$ cat config.mk
export PLATFORM = asap7
export DESIGN_NAME = video_sync_monitor
export DESIGN_NICKNAME = d
export VERILOG_FILES = /design/src/rtl/video_sync_monitor.sv
export SDC_FILE = /design/constraint.sdc
export NUM_CORES = 1
export LEC_CHECK = 0
export ABC_CLOCK_PERIOD_IN_PS = 847
export BUFFER_PORTS_ARGS = -buffer_cell BUFx2_ASAP7_75t_R
export CORE_MARGIN = 1
export CORE_UTILIZATION = 29
export CORNER = BC
export DETAILED_ROUTE_END_ITERATION = 10
export SLEW_MARGIN = 10
export SYNTH_ARGS = -nofsm -noshare
export SYNTH_HDL_FRONTEND = slang
export SYNTH_SLANG_ARGS = --single-unit
export TNS_END_PERCENT = 30
$ cat constraint.sdc
# times in ps, capacitances in fF
create_clock -name PCLK -period 847 [get_ports PCLK]
set_clock_uncertainty 10 [all_clocks]
set_input_delay 84.7 -clock PCLK [delete_from_list [all_inputs] [get_ports PCLK]]
set_output_delay 84.7 -clock PCLK [all_outputs]
set_load 1 [all_outputs]
$ cat src/rtl/video_sync_monitor.sv
// Measures HSYNC/VSYNC timing (line period, sync widths, lines per frame) and tracks lock.
// Results and MEAS_VALID appear 2 PCLK after the VSYNC assertion is sampled; no backpressure.
module video_sync_monitor #(
  parameter bit HS_ACTIVE_LOW  = 1'b1,
  parameter bit VS_ACTIVE_LOW  = 1'b1,
  parameter int CNT_W          = 12,
  parameter int LOCK_FRAMES    = 3,
  parameter int TIMEOUT_CYCLES = 1000000
) (
  input  logic             PCLK,
  input  logic             RESET,
  input  logic             HSYNC,
  input  logic             VSYNC,
  output logic [CNT_W-1:0] H_TOTAL,
  output logic [CNT_W-1:0] H_SYNC_W,
  output logic [CNT_W-1:0] V_TOTAL,
  output logic [CNT_W-1:0] V_SYNC_W,
  output logic             MEAS_VALID,
  output logic             LOCKED,
  output logic             LOST
);

  localparam logic [CNT_W-1:0] CNT_MAX    = '1;
  localparam int               IDLE_W     = $clog2(TIMEOUT_CYCLES + 1);
  localparam int               MATCH_W    = $clog2(LOCK_FRAMES + 1);
  localparam logic [IDLE_W-1:0]  IDLE_LAST  = IDLE_W'(TIMEOUT_CYCLES - 1);
  localparam logic [MATCH_W-1:0] MATCH_LOCK = MATCH_W'(LOCK_FRAMES);
  localparam logic [MATCH_W-1:0] MATCH_PRE  = MATCH_W'(LOCK_FRAMES - 1);

  typedef struct packed {
    logic [CNT_W-1:0] h_total;
    logic [CNT_W-1:0] h_sync_w;
    logic [CNT_W-1:0] v_total;
    logic [CNT_W-1:0] v_sync_w;
  } meas_t;

  typedef enum logic [1:0] {SEARCH, MEASURE, TRACK} state_t;

  logic              hs, hs_q, vs, vs_q;
  logic              hs_rise, hs_fall, vs_rise, timeout;
  logic [CNT_W-1:0]  h_cnt, h_per, hw_cnt, hw_lat, v_cnt, vw_cnt;
  logic [IDLE_W-1:0] idle_cnt;
  logic              frame_end;
  meas_t             snap, ref_meas;
  logic              snap_ok;
  logic [MATCH_W-1:0] match_cnt;
  state_t            state;

  function automatic logic [CNT_W-1:0] sat_inc(input logic [CNT_W-1:0] v);
    return (v == CNT_MAX) ? v : v + CNT_W'(1);
  endfunction

  assign hs_rise = hs & ~hs_q;
  assign hs_fall = ~hs & hs_q;
  assign vs_rise = vs & ~vs_q;
  // A fresh line edge always rescues the idle counter, even on its last count.
  assign timeout = ~hs_rise & (idle_cnt == IDLE_LAST);

  always_ff @(posedge PCLK or posedge RESET) begin
    if (RESET) begin
      hs        <= 1'b0;
      hs_q      <= 1'b0;
      vs        <= 1'b0;
      vs_q      <= 1'b0;
      h_cnt     <= '0;
      h_per     <= '0;
      hw_cnt    <= '0;
      hw_lat    <= '0;
      v_cnt     <= '0;
      vw_cnt    <= '0;
      idle_cnt  <= '0;
      frame_end <= 1'b0;
      snap      <= '0;
    end else begin
      hs   <= HSYNC ^ HS_ACTIVE_LOW;
      hs_q <= hs;
      vs   <= VSYNC ^ VS_ACTIVE_LOW;
      vs_q <= vs;

      if (hs_rise) begin
        h_cnt  <= CNT_W'(1);
        h_per  <= h_cnt;
        hw_cnt <= CNT_W'(1);
      end else begin
        h_cnt <= sat_inc(h_cnt);
        if (hs) hw_cnt <= sat_inc(hw_cnt);
      end
      if (hs_fall) hw_lat <= hw_cnt;

      // A line edge coincident with the frame edge is line 1 of the new frame.
      if (vs_rise) begin
        v_cnt  <= hs_rise ? CNT_W'(1) : '0;
        vw_cnt <= hs_rise ? CNT_W'(1) : '0;
      end else if (hs_rise) begin
        v_cnt <= sat_inc(v_cnt);
        if (vs) vw_cnt <= sat_inc(vw_cnt);
      end

      if (hs_rise)      idle_cnt <= IDLE_W'(1);
      else if (timeout) idle_cnt <= '0;
      else              idle_cnt <= idle_cnt + IDLE_W'(1);

      frame_end <= vs_rise & ~timeout;
      if (vs_rise) snap <= '{h_total: h_per, h_sync_w: hw_lat, v_total: v_cnt, v_sync_w: vw_cnt};
    end
  end

  assign snap_ok = (snap.h_total != CNT_MAX) && (snap.h_sync_w != CNT_MAX) &&
                   (snap.v_total != CNT_MAX) && (snap.v_sync_w != CNT_MAX);

  always_ff @(posedge PCLK or posedge RESET) begin
    if (RESET) begin
      state      <= SEARCH;
      H_TOTAL    <= '0;
      H_SYNC_W   <= '0;
      V_TOTAL    <= '0;
      V_SYNC_W   <= '0;
      MEAS_VALID <= 1'b0;
      LOCKED     <= 1'b0;
      LOST       <= 1'b0;
      ref_meas   <= '0;
      match_cnt  <= '0;
    end else begin
      MEAS_VALID <= 1'b0;
      LOST       <= 1'b0;
      if (timeout) begin
        // Timeout also swallows a frame end that is in flight this cycle.
        LOST      <= 1'b1;
        LOCKED    <= 1'b0;
        H_TOTAL   <= '0;
        H_SYNC_W  <= '0;
        V_TOTAL   <= '0;
        V_SYNC_W  <= '0;
        match_cnt <= '0;
        state     <= SEARCH;
      end else if (frame_end) begin
        unique case (state)
          SEARCH: state <= MEASURE;
          MEASURE, TRACK: begin
            H_TOTAL    <= snap.h_total;
            H_SYNC_W   <= snap.h_sync_w;
            V_TOTAL    <= snap.v_total;
            V_SYNC_W   <= snap.v_sync_w;
            MEAS_VALID <= 1'b1;
            state      <= TRACK;
            if (!snap_ok) begin
              match_cnt <= '0;
              LOCKED    <= 1'b0;
              ref_meas  <= snap;
            end else if (state == TRACK && snap == ref_meas) begin
              if (match_cnt != MATCH_LOCK) match_cnt <= match_cnt + MATCH_W'(1);
              if (match_cnt >= MATCH_PRE) LOCKED <= 1'b1;
            end else begin
              match_cnt <= MATCH_W'(1);
              LOCKED    <= 1'b0;
              ref_meas  <= snap;
            end
          end
          default: state <= SEARCH;
        endcase
      end
    end
  end

endmodule

Word level (Yosys, flattened, before mapping)
Cells that the tools add are included.

Bitwise gates (word level): 12. Magnitude comparators: 1. $add $sub $neg: 6. Reduce and logical (&&, ||, !) cells: 18. Muxes and demuxes: 48. Equal/unequal tests: 20.

Operators with widths (number): $mux W12 (24); $mux W48 (2); $add A12 B1 Y12 const B (4); $eq A12 B12 Y1 const B (4); $eq A48 B48 Y1 (1); $ne A12 B12 Y1 const B (4); $mux W20 (2); $add A20 B1 Y20 const B (1); $eq A20 B20 Y1 const B (1); $mux W2 (8); $ne A2 B2 Y1 const B (6); $mux W1 (11); $reduce_bool A2 Y1 (5); $reduce_and A3 Y1 (3); $ne A4 B3 Y1 const B (2); $not A1 Y1 (7); $reduce_and A2 Y1 (3); $and A1 B1 Y1 (5); $logic_and A1 B1 Y1 (4); $pmux W2 S2 (1); $reduce_and A4 Y1 (1); $add A2 B1 Y2 const B (1); $eq A2 B1 Y1 const B (1); $eq A2 B2 Y1 const B (1); 3 further kinds (3).

Word-level logic and storage cells: 134. Register bits: 248.

Longest topological paths before layout
Gate-level depths: netlist (run 1).

Depth in word-level cells: 8. Gate-level depth with buffers: 10.

Worst setup path after synthesis (run 1)
OpenSTA, ideal clock, no wires.

Kind: register -> register. From: reg idle_cnt[0]. To: reg ref_meas[23] (netlist bit). Buffers on the path: 2. Cell stages (with the launch flop): 10. Arrival: 244.7 ps. Path slack: 577.6 ps. Clock period less this slack: 269.4 ps. Required time: 822.2 ps. Path through: DFFASRHQNx1 -> OR5x1 -> OR2x2 -> OR5x1 -> BUFx6f -> NAND2x2 -> INVx2 -> BUFx6f -> NAND2x1 -> OA211x2.

Cells in the longest elaborated chain, start to end: 4.

Ends and longest elaborated chain: start: declaration (line 42) `logic [IDLE_W-1:0] idle_cnt;`; start signal: assignment (line 101) `else idle_cnt <= idle_cnt + IDLE_W'(1);`; $eq A20 B20 Y1 (line 57) `assign timeout = ~hs_rise & (idle_cnt == IDLE_LAST);`; $and A1 B1 Y1 (line 57); $not A1 Y1 (no line); $reduce_and A4 Y1 (no line); end signal: assignment (line 149) `ref_meas <= snap;`; end signal: assignment (line 156) `ref_meas <= snap;`; end: declaration (line 44) `meas_t snap, ref_meas;`.

No other way between the ends. A chain may end at the register's enable or synchronous reset.

Final worst setup path (run 1)
From: reg hs. To: reg ref_meas[33] (netlist bit).

Cells in the longest elaborated chain, start to end: 5.

Ends and longest elaborated chain: start: declaration (line 39) `logic hs, hs_q, vs, vs_q;`; start signal: assignment (line 75) `hs <= HSYNC ^ HS_ACTIVE_LOW;`; $and A1 B1 Y1 (line 53) `assign hs_rise = hs & ~hs_q;`; $not A1 Y1 (line 57); $and A1 B1 Y1 (line 57); $not A1 Y1 (no line); $reduce_and A4 Y1 (no line).

No other way between the ends.

==> summary.md, run 1 <==
| Metric | Value |
|---|---|
| Setup CP Type | flip-flop to flip-flop |
| Port bufs | 54 |
| First-pass iteration count of the detailed router | 4 |
| Synth Cell Area | 207 um2 |
| CTS tree | built |
| Total Negative Setup Slacks | 0 ps |
| Mean Syn Cell Area | ~0.14 um2 |
| Routability-driven placement congestion ratio | 0.582 |
| Most frequent cells in the layout | DFFASRHQNx1, TIEHIx1, NAND2x1 |
| Global-route usage over all layers | 0.0715 |
| Via/cell ratio | roughly 7.9 |
| Starting Density | 0.293 |
| DRC Markers | 0 |
| DR iter-0 viols | between 300 and 400 |
| Io pins | between 50 and 60 |
| WP data required | 885 ps |
| Minimum clock period | 491 ps |
| Mapped Cells | 1,437 |
| Max Freq | 2040 MHz |
| Primary FF master, synth | DFFASRHQNx1 |
| WL/cell | around 2.7 um |
| Setup Fix Bufs, Post-CTS | 0 |
| Total power | approximately 1600 uW |
| Utilization after layout | 0.320 |
| Final Cycle Share | 0.579 |
| CP startpoint kind | flip-flop |
| Routed via count | 15.0k |
| Gr ovfl total | 0 |
| RSZ-0062 raised after global routing | false |
| Inserted Clock Buffers | 15 |
| First-pass GRT wire length | 7630 um |
| Hold_ws | about 15 ps |
| Layout area overhead | 9.12% |
| Hold-fix buffers, CTS | 0 |
| Outcome | complete, but fails checks |
| Slew Limit Fails | 27 |
| Slew at the pin closest to its max-slew limit | 333 ps |
| Root Buffer | BUFx8 |
| Failing checks | max-slew violations |
| Synth Warn # | 1 |
| Site Rows | approximately 100 |
| Final Hold Viols | 0 |
| Relative slew slack | -0.0403 |
| Seq cells post-synth | 248 |
| WL final | approximately 5100 um |
| Sink Count | 248 |
| CTS H-tree depth | 1 |
| Lkg Pwr | 0.104 uW |
| Number of diodes | 0 |
| Core Area | 706 um2 |
| # resized after CTS | 0 |
| Die width | around 29 um |
| Share of synthesized registers carrying an async set or reset | 1.00 |
| WP data arrival | 528 ps |
| Endpoint class of the critical path | flip-flop |
| Pwr dens | 7270 nW/um2 |
| Seq/Total Area, Yosys | 0.454 |
| Clock buffer depth | 3 |
| Final setup violation count | 0 |
| Proportion of layout cells with a drive suffix above 1 | 0.195 |
| MaxCap Viol Count | 0 |
| Reg-to-reg slack, setup | 356 ps |
| Clock transition at path regs | between 10 and 15 ps |
| Fin nets | 1,642 |
| ANT nets after route | 0 |
| Vias in the first global route | 13.2k |
| DP Wirelength | ~3400 um |
| Synth unique cells | 34 |
| Largest net degree at the start of global routing | 109 |
| Die Ht | 28.7 um |
| Crit path max fanout | 51 |
| Die area | 824 um2 |
| HP Class | input port to flip-flop |
| Worst vdd ir | about 3.5 mV |
| Clock Latency Late Sink | ~66 ps |
## through the flow
| stage | instances | worst slack, ps | area (um2) |
|---|---|---|---|
| 2_1_floorplan | 1684 | 281 | 218 |
| 3_3_place_gp | 1865 | 383 | 220 |
| 3_5_place_dp | 1865 | 377 | 220 |
| 4_1_cts | 1887 | 372 | 225 |
| 5_1_grt | 1889 | 345 | 226 |
| 6_report | 1889 | 356 | 226 |
## Yosys cell counts, types with 24 or more instances
cell type	count	area share
AND4x1	62	0.031
AND3x1	61	0.026
OR4x1	41	0.020
INVx1	145	0.031
AO22x1	27	0.017
OA21x2	50	0.025
OR5x1	63	0.036
OR3x1	88	0.037
DFFASRHQNx1	248	0.45
OA211x2	105	0.059
AOI21x1	84	0.047
BUFx2	117	0.041
AOI22x1	26	0.018
NAND2x1	155	0.066
XOR2x2	24	0.019
## report_power, final
group / switching (uW) / leakage (uW) / internal [uW]
Sequential: 151 / 0.0287 / 555
Combinational: 284 / 0.0699 / 323
Clock: 157 / 0.00522 / 171
## logic make-up after synthesis
kind of cell | synth area share
AND/OR/NAND/NOR | 0.248
AO/OA/AOI/OAI | 0.192
buffers and inverters | 0.0782
flip-flops | 0.454
XOR/XNOR | 0.0271
other | 0.000211
## per-layer routing
metal,share of wire,routed length (um),global-route usage,vias to the layer above
M4,0.085,432,0.0146,96
M2,0.38,1930,0.170,8681
M7,0,0,0,-
M6,0,0,0,0
M1,-,-,-,5264
M3,0.51,2580,0.149,923
M5,0.026,131,0.0135,2
## critical path, cell delays in order, from the launching register on
cell         delay, ps
DFFASRHQNx1         65
INVx1               48
AND2x2              36
OR5x2               65
NAND2x2             24
BUFx3               67
INVx2               62
NAND2x1             21
OA211x2             22
## area by class of cell
cell class                 instances  area [um2]
clock inverter                     3       0.233
timing repair buffer              65        5.19
tap                              246        7.17
multi-input combinational        914        96.8
inverter                         146        6.43
clock buffer                      19        5.13
tie                              248        10.8
sequential                       248        94.0
fill                            3209         480
## flip-flops by register name, indices dropped and copies added, names as in the netlist, 2 cells and up
name	flops
V_SYNC_W	12
V_TOTAL	12
idle_cnt	20
H_SYNC_W	12
h_per	12
match_cnt	2
hw_cnt	12
snap	48
ref_meas	48
vw_cnt	12
H_TOTAL	12
hw_lat	12
h_cnt	12
state	2
v_cnt	12
## worst paths after layout
check                                      endpoint            startpoint  cells past startpoint
min                                    hs$_DFF_PP0_                 HSYNC                      2
max in group asynchronous      snap[28]$_DFFE_PP0P_                 RESET                      3
min reg2reg                    h_per[2]$_DFFE_PP0P_  h_per[2]$_DFFE_PP0P_                      1
max reg2reg                ref_meas[33]$_DFFE_PP0P_          hs$_DFF_PP0_                      8
min in group asynchronous     vw_cnt[9]$_DFFE_PP0P_                 RESET                      2
max                        ref_meas[33]$_DFFE_PP0P_          hs$_DFF_PP0_                      8
No activity file was read; power rests on OpenSTA's default activity.
==> inputs of run 2 (changes only) <==
--- a/config.mk
+++ b/config.mk
@@ -5,7 +5,7 @@
 export SDC_FILE = /design/constraint.sdc
 export NUM_CORES = 1
 export LEC_CHECK = 0
-export ABC_CLOCK_PERIOD_IN_PS = 847
+export ABC_CLOCK_PERIOD_IN_PS = 510
 export BUFFER_PORTS_ARGS = -buffer_cell BUFx2_ASAP7_75t_R
 export CORE_MARGIN = 1
 export CORE_UTILIZATION = 29
==> constraint.sdc (replaced) <==
# times in ps, capacitances in fF
create_clock -name PCLK -period 510 [get_ports PCLK]
set_clock_uncertainty 10 [all_clocks]
set_input_delay 51 -clock PCLK [delete_from_list [all_inputs] [get_ports PCLK]]
set_output_delay 51 -clock PCLK [all_outputs]
set_load 1 [all_outputs]
==> summary.md, run 2 (synthesis gave the netlist of run 1 again) <==
| Metric | Value |
|---|---|
| Outcome | complete, no violations |
| Final Hold Viols | 0 (unchanged) |
| WP data arrival | 416 ps (-113 ps) |
| Number of diodes | 0 (unchanged) |
| Pwr dens | 12,200 nW/um2 (+67%) |
| Final Cycle Share | 0.722 (+0.143) |
| Final std cells w/o fill | 1,907 (+0.95%) |
| Worst reg2reg path depth | 7 (-1) |
| Largest net degree at the start of global routing | 112 (+2.8%) |
| Proportion of layout cells with a drive suffix above 1 | 0.203 (+0.00873) |
| Largest registers | ref_meas x48, snap x48, idle_cnt x20 |
| CTS H-tree depth | 1 (unchanged) |
| CTS tree | built |
| Relative slew slack | 0.191 (+0.231) |
| Gr ovfl total | 0 (unchanged) |
| Inserted Clock Buffers | 16 (+1) |
| First-pass GRT wire length | 7750 um (+1.5%) |
| Flop pwr share | 0.423 (-0.007) |
| Via/cell ratio | 8.04 (+1.4%) |
| Seq. cell area | 94.0 um2 (unchanged) |
| Reg-to-Reg End | ref_meas[23]$_DFFE_PP0P_ |
| Routed via count | 15.3k (+2.4%) |
| Critical path, cell by cell | INVx1, AND2x2, OR5x2, NAND2x2, BUFx3, AOI21x1, OA211x2 |
| CP startpoint kind | flip-flop |
| Vias in the first global route | 13.3k (+0.95%) |
| Die Ht | 28.7 um (unchanged) |
| Site Rows | 98 (unchanged) |
| CP delay by family, top | buffers and inverters |
| Global-route usage over all layers | 0.0728 (+0.00136) |
| Final setup violation count | 0 (unchanged) |
| Clock transition at path regs | 14 ps (+2 ps) |
| Sw Share | 0.367 (+0.00622) |
| ANT nets after route | 0 (unchanged) |
| # fillers | 3,224 (+0.47%) |
| Fin nets | 1,658 (+0.97%) |
| Cells after DPL | 1,874 (+0.48%) |
| RSZ-0062 raised after global routing | false |
| Lkg Pwr | 0.105 uW (+1.3%) |
| RR Startpoint | hs$_DFF_PP0_ |
| Max Freq | 2720 MHz (+33%) |
| Port bufs | 54 (unchanged) |
| Multi-input logic area | 96.8 um2 (unchanged) |
| DP Wirelength | 3450 um (+2.9%) |
| Reg-to-reg slack, setup | 142 ps (-215 ps) |
| First-pass iteration count of the detailed router | 4 (unchanged) |
| Endpoint class of the critical path | flip-flop |
| MaxCap Viol Count | 0 (unchanged) |
| Root Buffer | BUFx8 |
| WP data required | 557 ps (-327 ps) |
| Psw | 1020 uW (+72%) |
| # resized after CTS | 0 (unchanged) |
| Core Area | 706 um2 (unchanged) |
| Combinational fraction of design power | 0.369 (about the same) |
| Minimum clock period | 368 ps (-122 ps) |
| Starting Density | 0.293 (unchanged) |
| Slew at the pin closest to its max-slew limit | 259 ps (-73.9 ps) |
| Slowest stage delay, CP | 66 ps (-2 ps) |
| HP Class | input port to async pin |
| Slowest CP cell | DFFASRHQNx1 |
| Io pins | 55 (unchanged) |
| Slew Limit Fails | 0 (-100%) |
| Layout area overhead | 9.94% |
| Worst vdd ir | 5.98 mV (+73%) |
| Sink Count | 248 (unchanged) |
| DR iter-0 viols | 487 (+26%) |
| Internal | 1750 uW (+67%) |
| Most frequent cells in the layout | DFFASRHQNx1, TIEHIx1, NAND2x1 |
| Die area | 824 um2 (unchanged) |
| WL/cell | 2.71 um (+1.1%) |
| Setup CP Type | flip-flop to flip-flop |
| Die width | 28.7 um (unchanged) |
| DRC Markers | 0 (unchanged) |
| Total Negative Setup Slacks | 0 ps (unchanged) |
| Clock buffer depth | 3 (unchanged) |
| WL final | 5180 um (+2.1%) |
| Routability-driven placement congestion ratio | 0.579 (-0.50%) |
| Clock Latency Late Sink | 67 ps (about the same) |
| Worst Path Buf+Inv | 2 (-1) |
| Setup Fix Bufs, Post-CTS | 0 (unchanged) |
| Clk pwr share | 0.208 (+0.009) |
| Crit path max fanout | 48 (-5.9%) |
## run 2: cell count changes in the layout (fill, tap and decap cells not counted), sizes merged
cell | before | now
BUF | 84 | 99
INV | 149 | 151
CKINVDC | 0 | 1
## run 2: worst min-delay path, delay by kind of cell
kind	cells	cell delay [ps]
buffers and inverters	4	50
## run 2: layer usage
metal | share of wire | wire, um | up-vias | global-route usage
M4 | 0.093 | 481 | 119 | 0.0147
M6 | 0.00019 | 1 | 0 | 0
M5 | 0.027 | 138 | 4 | 0.0136
M3 | 0.50 | 2590 | 1015 | 0.151
M7 | 0 | 0 | - | 0
M1 | - | - | 5298 | -
M2 | 0.38 | 1970 | 8887 | 0.175
## run 2: per-stage QoR
step	cell area, um2	power [uW]	hold WS [ps]	setup WS (ps)	util
floorplan	218	2010	28.0	217	-
global placement	221	2190	29.3	166	0.313
detailed placement	221	2200	29.6	162	0.313
CTS	227	2770	6.49	154	0.322
global route	227	2850	5.87	136	0.322
finish	227	2770	6.09	142	0.322
## run 2: timing repair
item                       4_1_cts  5_1_grt
hold endpoints to repair        39        0
hold buffers                     8        0
setup endpoints to repair        0        0
## run 2: cell type report
class,instances,area share
Multi-Input combinational cell,914,0.425
Sequential cell,248,0.413
Tie cell,248,0.0477
Tap cell,246,0.0315
Inverter,146,0.0284
Timing Repair Buffer,80,0.0273
Clock buffer,19,0.0227
Clock inverter,6,0.00378
## run 2: worst max path at each step
stage,startpoint,end,cells after the start
after floorplan,RESET,H_SYNC_W[0]$_DFFE_PP0P_,1
after global placement,hs$_DFF_PP0_,ref_meas[23]$_DFFE_PP0P_,7
after detailed placement,hs$_DFF_PP0_,ref_meas[4]$_DFFE_PP0P_,7
after CTS,hs$_DFF_PP0_,ref_meas[4]$_DFFE_PP0P_,7
after global routing,hs$_DFF_PP0_,ref_meas[23]$_DFFE_PP0P_,7
final,hs$_DFF_PP0_,ref_meas[23]$_DFFE_PP0P_,7
## run 2: power groups by stage
stage,sequential [uW],combinational [uW],clock [uW]
2_1_floorplan,1120,886,0
3_3_place_gp,1180,1010,0
3_5_place_dp,1180,1020,0
4_1_cts,1170,1020,582
5_1_grt,1180,1070,603
6_report,1170,1020,576
==> inputs of run 3 (changes only) <==
--- a/config.mk
+++ b/config.mk
@@ -5,7 +5,8 @@
 export SDC_FILE = /design/constraint.sdc
 export NUM_CORES = 1
 export LEC_CHECK = 0
-export ABC_CLOCK_PERIOD_IN_PS = 510
+export ABC_AREA = 1
+export ABC_CLOCK_PERIOD_IN_PS = 378
 export BUFFER_PORTS_ARGS = -buffer_cell BUFx2_ASAP7_75t_R
 export CORE_MARGIN = 1
 export CORE_UTILIZATION = 29
==> constraint.sdc (replaced) <==
# times in ps, capacitances in fF
create_clock -name PCLK -period 378 [get_ports PCLK]
set_clock_uncertainty 10 [all_clocks]
set_input_delay 37.8 -clock PCLK [delete_from_list [all_inputs] [get_ports PCLK]]
set_output_delay 37.8 -clock PCLK [all_outputs]
set_load 1 [all_outputs]
==> summary.md, run 3 <==
| Metric | Value |
|---|---|
| Most frequent cells in the layout | DFFASRHQNx1, TIEHIx1, INVx1 |
| Endpoint class of the critical path | flip-flop |
| Cell depth of the worst setup path | 10 (+3) |
| RSZ-0062 raised after global routing | false |
| Number of diodes | 0 (unchanged) |
| Worst vdd ir | 3.96 mV (-34%) |
| Share of synthesized registers carrying an async set or reset | 1.00 (unchanged) |
| Pwr dens | 13,000 nW/um2 (+6.8%) |
| Post-place setup slack | 83.4 ps (-78.3 ps) |
| WL final | 4940 um (-4.6%) |
| PnR worst setup slack | 69.1 ps (-72.8 ps) |
| Synth Cell Area | 221 um2 (+6.8%) |
| Core Area | 751 um2 (+6.4%) |
| Slew Limit Fails | 0 (unchanged) |
| Sink Count | 248 (unchanged) |
| Clock buffer depth | 3 (unchanged) |
| WL/cell | 2.35 um (-14%) |
| Clock Latency Late Sink | 67 ps (about the same) |
| Layout area overhead | 11.9% |
| Outcome | complete, no violations |
| Final Cycle Share | 0.817 (+0.0954) |
| Die area | 876 um2 (+6.3%) |
| Slowest stage delay, CP | 50 ps (-16 ps) |
| Psw | 1300 uW (+28%) |
| Synth unique cells | 40 (+18%) |
| Slew at the pin closest to its max-slew limit | 157 ps (-102 ps) |
| CP startpoint kind | flip-flop |
| Slowest CP cell | DFFASRHQNx1 |
| Proportion of layout cells with a drive suffix above 1 | 0.175 (-0.0285) |
| Critical path, cell by cell | NOR2x1, AND3x4, AND3x1, INVx1, NOR2x1, AOI21x1, BUFx6f, BUFx6f, NAND3x1, NAND2x1 |
| Combinational fraction of design power | 0.379 (+0.010) |
| Synth area leaders | DFFASRHQNx1, NAND2x1, NOR2x1, OAI21x1, INVx1 |
| Root Buffer | BUFx8 |
| Routed via count | 14.2k (-7.2%) |
| Final setup violation count | 0 (unchanged) |
| Primary FF master, synth | DFFASRHQNx1 |
| DP Wirelength | 3740 um (+8.3%) |
| Global-route usage over all layers | 0.0680 (-0.00484) |
| Site Rows | 101 (+3.1%) |
| Utilization after layout | 0.329 (+0.00673) |
| DR iter-0 viols | 354 (-27%) |
| Die Ht | 29.6 um (+3.1%) |
| Gr ovfl total | 0 (unchanged) |
| Post-synth top cells | DFFASRHQNx1, INVx1, NAND2x1, NOR2x1, OAI21x1 |
| Io pins | 55 (unchanged) |
| Final Hold Viols | 0 (unchanged) |
| MaxCap Viol Count | 0 (unchanged) |
| WP data required | 428 ps (-129 ps) |
| Via/cell ratio | 6.76 (-16%) |
| Starting Density | 0.294 (+0.000968) |
| Yosys top cell area share | 0.426 (-0.0287) |
| Largest net degree at the start of global routing | 86 (-23%) |
| CP delay by family, top | simple AND/OR/NAND/NOR gates |
| Fin nets | 1,847 (+11%) |
| Relative slew slack | 0.510 (+0.319) |
| Worst reg2reg path depth | 10 (+3) |
| Setup CP Type | flip-flop to flip-flop |
| WP data arrival | 359 ps (-57 ps) |
| Max Freq | 3240 MHz (+19%) |
| Port bufs | 54 (unchanged) |
| Post-synth top area cell | DFFASRHQNx1 |
| Count leader, synth | DFFASRHQNx1 |
| First-pass GRT wire length | 7500 um (-3.2%) |
| Routability-driven placement congestion ratio | 0.584 (+0.76%) |
| Mean Syn Cell Area | 0.142 um2 (-1.5%) |
| Inserted Clock Buffers | 16 (unchanged) |
| Flop pwr share | 0.365 (-0.058) |
| ANT nets after route | 0 (unchanged) |
| Largest registers | ref_meas x48, snap x48, idle_cnt x20 |
| Sw Share | 0.405 (+0.0375) |
| Synth Warn # | 1 (unchanged) |
| # resized after CTS | 0 (unchanged) |
| Total Negative Setup Slacks | 0 ps (unchanged) |
| Clk pwr share | 0.256 (+0.048) |
| Crit path max fanout | 27 (-44%) |
| CTS H-tree depth | 1 (unchanged) |
| Die width | 29.6 um (+3.1%) |
| CTS tree | built |
| Worst Path Buf+Inv | 3 (+1) |
| Hold_ws | 7.24 ps (+1.15 ps) |
| Internal | 1910 uW (+9.1%) |
| Seq/Total Area, Yosys | 0.426 (-0.0287) |
| First-pass iteration count of the detailed router | 3 (-1) |
| Seq cells post-synth | 248 (unchanged) |
| HP Class | input port to async pin |
| Mapped Cells | 1,558 (+8.4%) |
| Minimum clock period | 309 ps (-59.2 ps) |
| DRC Markers | 0 (unchanged) |
| Clock transition at path regs | 13 ps (about the same) |
| Lkg Pwr | 0.119 uW (+13%) |
| Vias in the first global route | 12.8k (-3.3%) |
[run 3: path summary, 6_finish.rpt]
kind | end | start | slack, ps
max | ref_meas[24]$_DFFE_PP0P_ | idle_cnt[0]$_DFF_PP0_ | 69
max reg2reg | ref_meas[24]$_DFFE_PP0P_ | idle_cnt[0]$_DFF_PP0_ | 69
min in group PCLK | vs$_DFF_PP0_ | VSYNC | 9
max in group asynchronous | v_cnt[3]$_DFFE_PP0P_ | RESET | 231
min reg2reg | vw_cnt[3]$_DFFE_PP0P_ | vw_cnt[3]$_DFFE_PP0P_ | 28
min | idle_cnt[13]$_DFF_PP0_ | RESET | 7
[run 3: logic make-up (layout without fill, tap and decap cells)]
family                    after synthesis  count (layout)  share of synthesized area
other                                   1             248                   0.000198
buffers and inverters                 341             388                     0.0907
xor gates and xnor gates               32              32                     0.0234
AOI/OAI and AO/OA                     309             309                      0.160
and+or+nand+nor                       627             627                      0.300
DFF                                   248             248                      0.426
[run 3: per-layer routing]
| metal | part of all wire | routed length, um | GRT usage | vias up |
|---|---|---|---|---|
| M7 | 0 | 0 | 0 | - |
| M3 | 0.51 | 2500 | 0.142 | 654 |
| M2 | 0.41 | 2020 | 0.168 | 8291 |
| M6 | 0 | 0 | 0 | 0 |
| M1 | - | - | - | 5212 |
| M5 | 0.017 | 83 | 0.0106 | 0 |
| M4 | 0.068 | 334 | 0.00986 | 67 |
[run 3: cell type report]
class | count | area (um2)
fillers | 3409 | 504
multi-input cells | 968 | 107
flip-flops and latches | 248 | 94.0
inverters | 264 | 12.4
tie cells | 248 | 10.8
repair buffers | 97 | 8.70
well taps | 253 | 7.38
clock buffers | 23 | 5.88
clock inverters | 4 | 0.962
[run 3: worst min-delay path, stage by stage]
cell	delay, ps
BUFx2	10
BUFx2	12
BUFx2	12
BUFx2	15
INVx5	15
[run 3: timing repair]
action	4_1_cts	5_1_grt
hold endpoints to repair	32	24
setup buffers	0	0
hold buffers	10	1
[run 3: power groups by stage]
stage | Sequential, uW | Combinational, uW | Clock [uW]
3_3_place_gp | 1190 | 1210 | 0
3_5_place_dp | 1190 | 1210 | 0
6_report | 1170 | 1220 | 822
4_1_cts | 1180 | 1220 | 836
2_1_floorplan | 1150 | 1050 | 0
5_1_grt | 1190 | 1280 | 862
[run 3: stage by stage]
stage | instance area (um2) | power [uW] | instances
2_1_floorplan | 232 | 2200 | 1805
3_3_place_gp | 239 | 2400 | 2066
3_5_place_dp | 239 | 2410 | 2066
4_1_cts | 247 | 3230 | 2103
5_1_grt | 247 | 3320 | 2105
6_report | 247 | 3210 | 2105
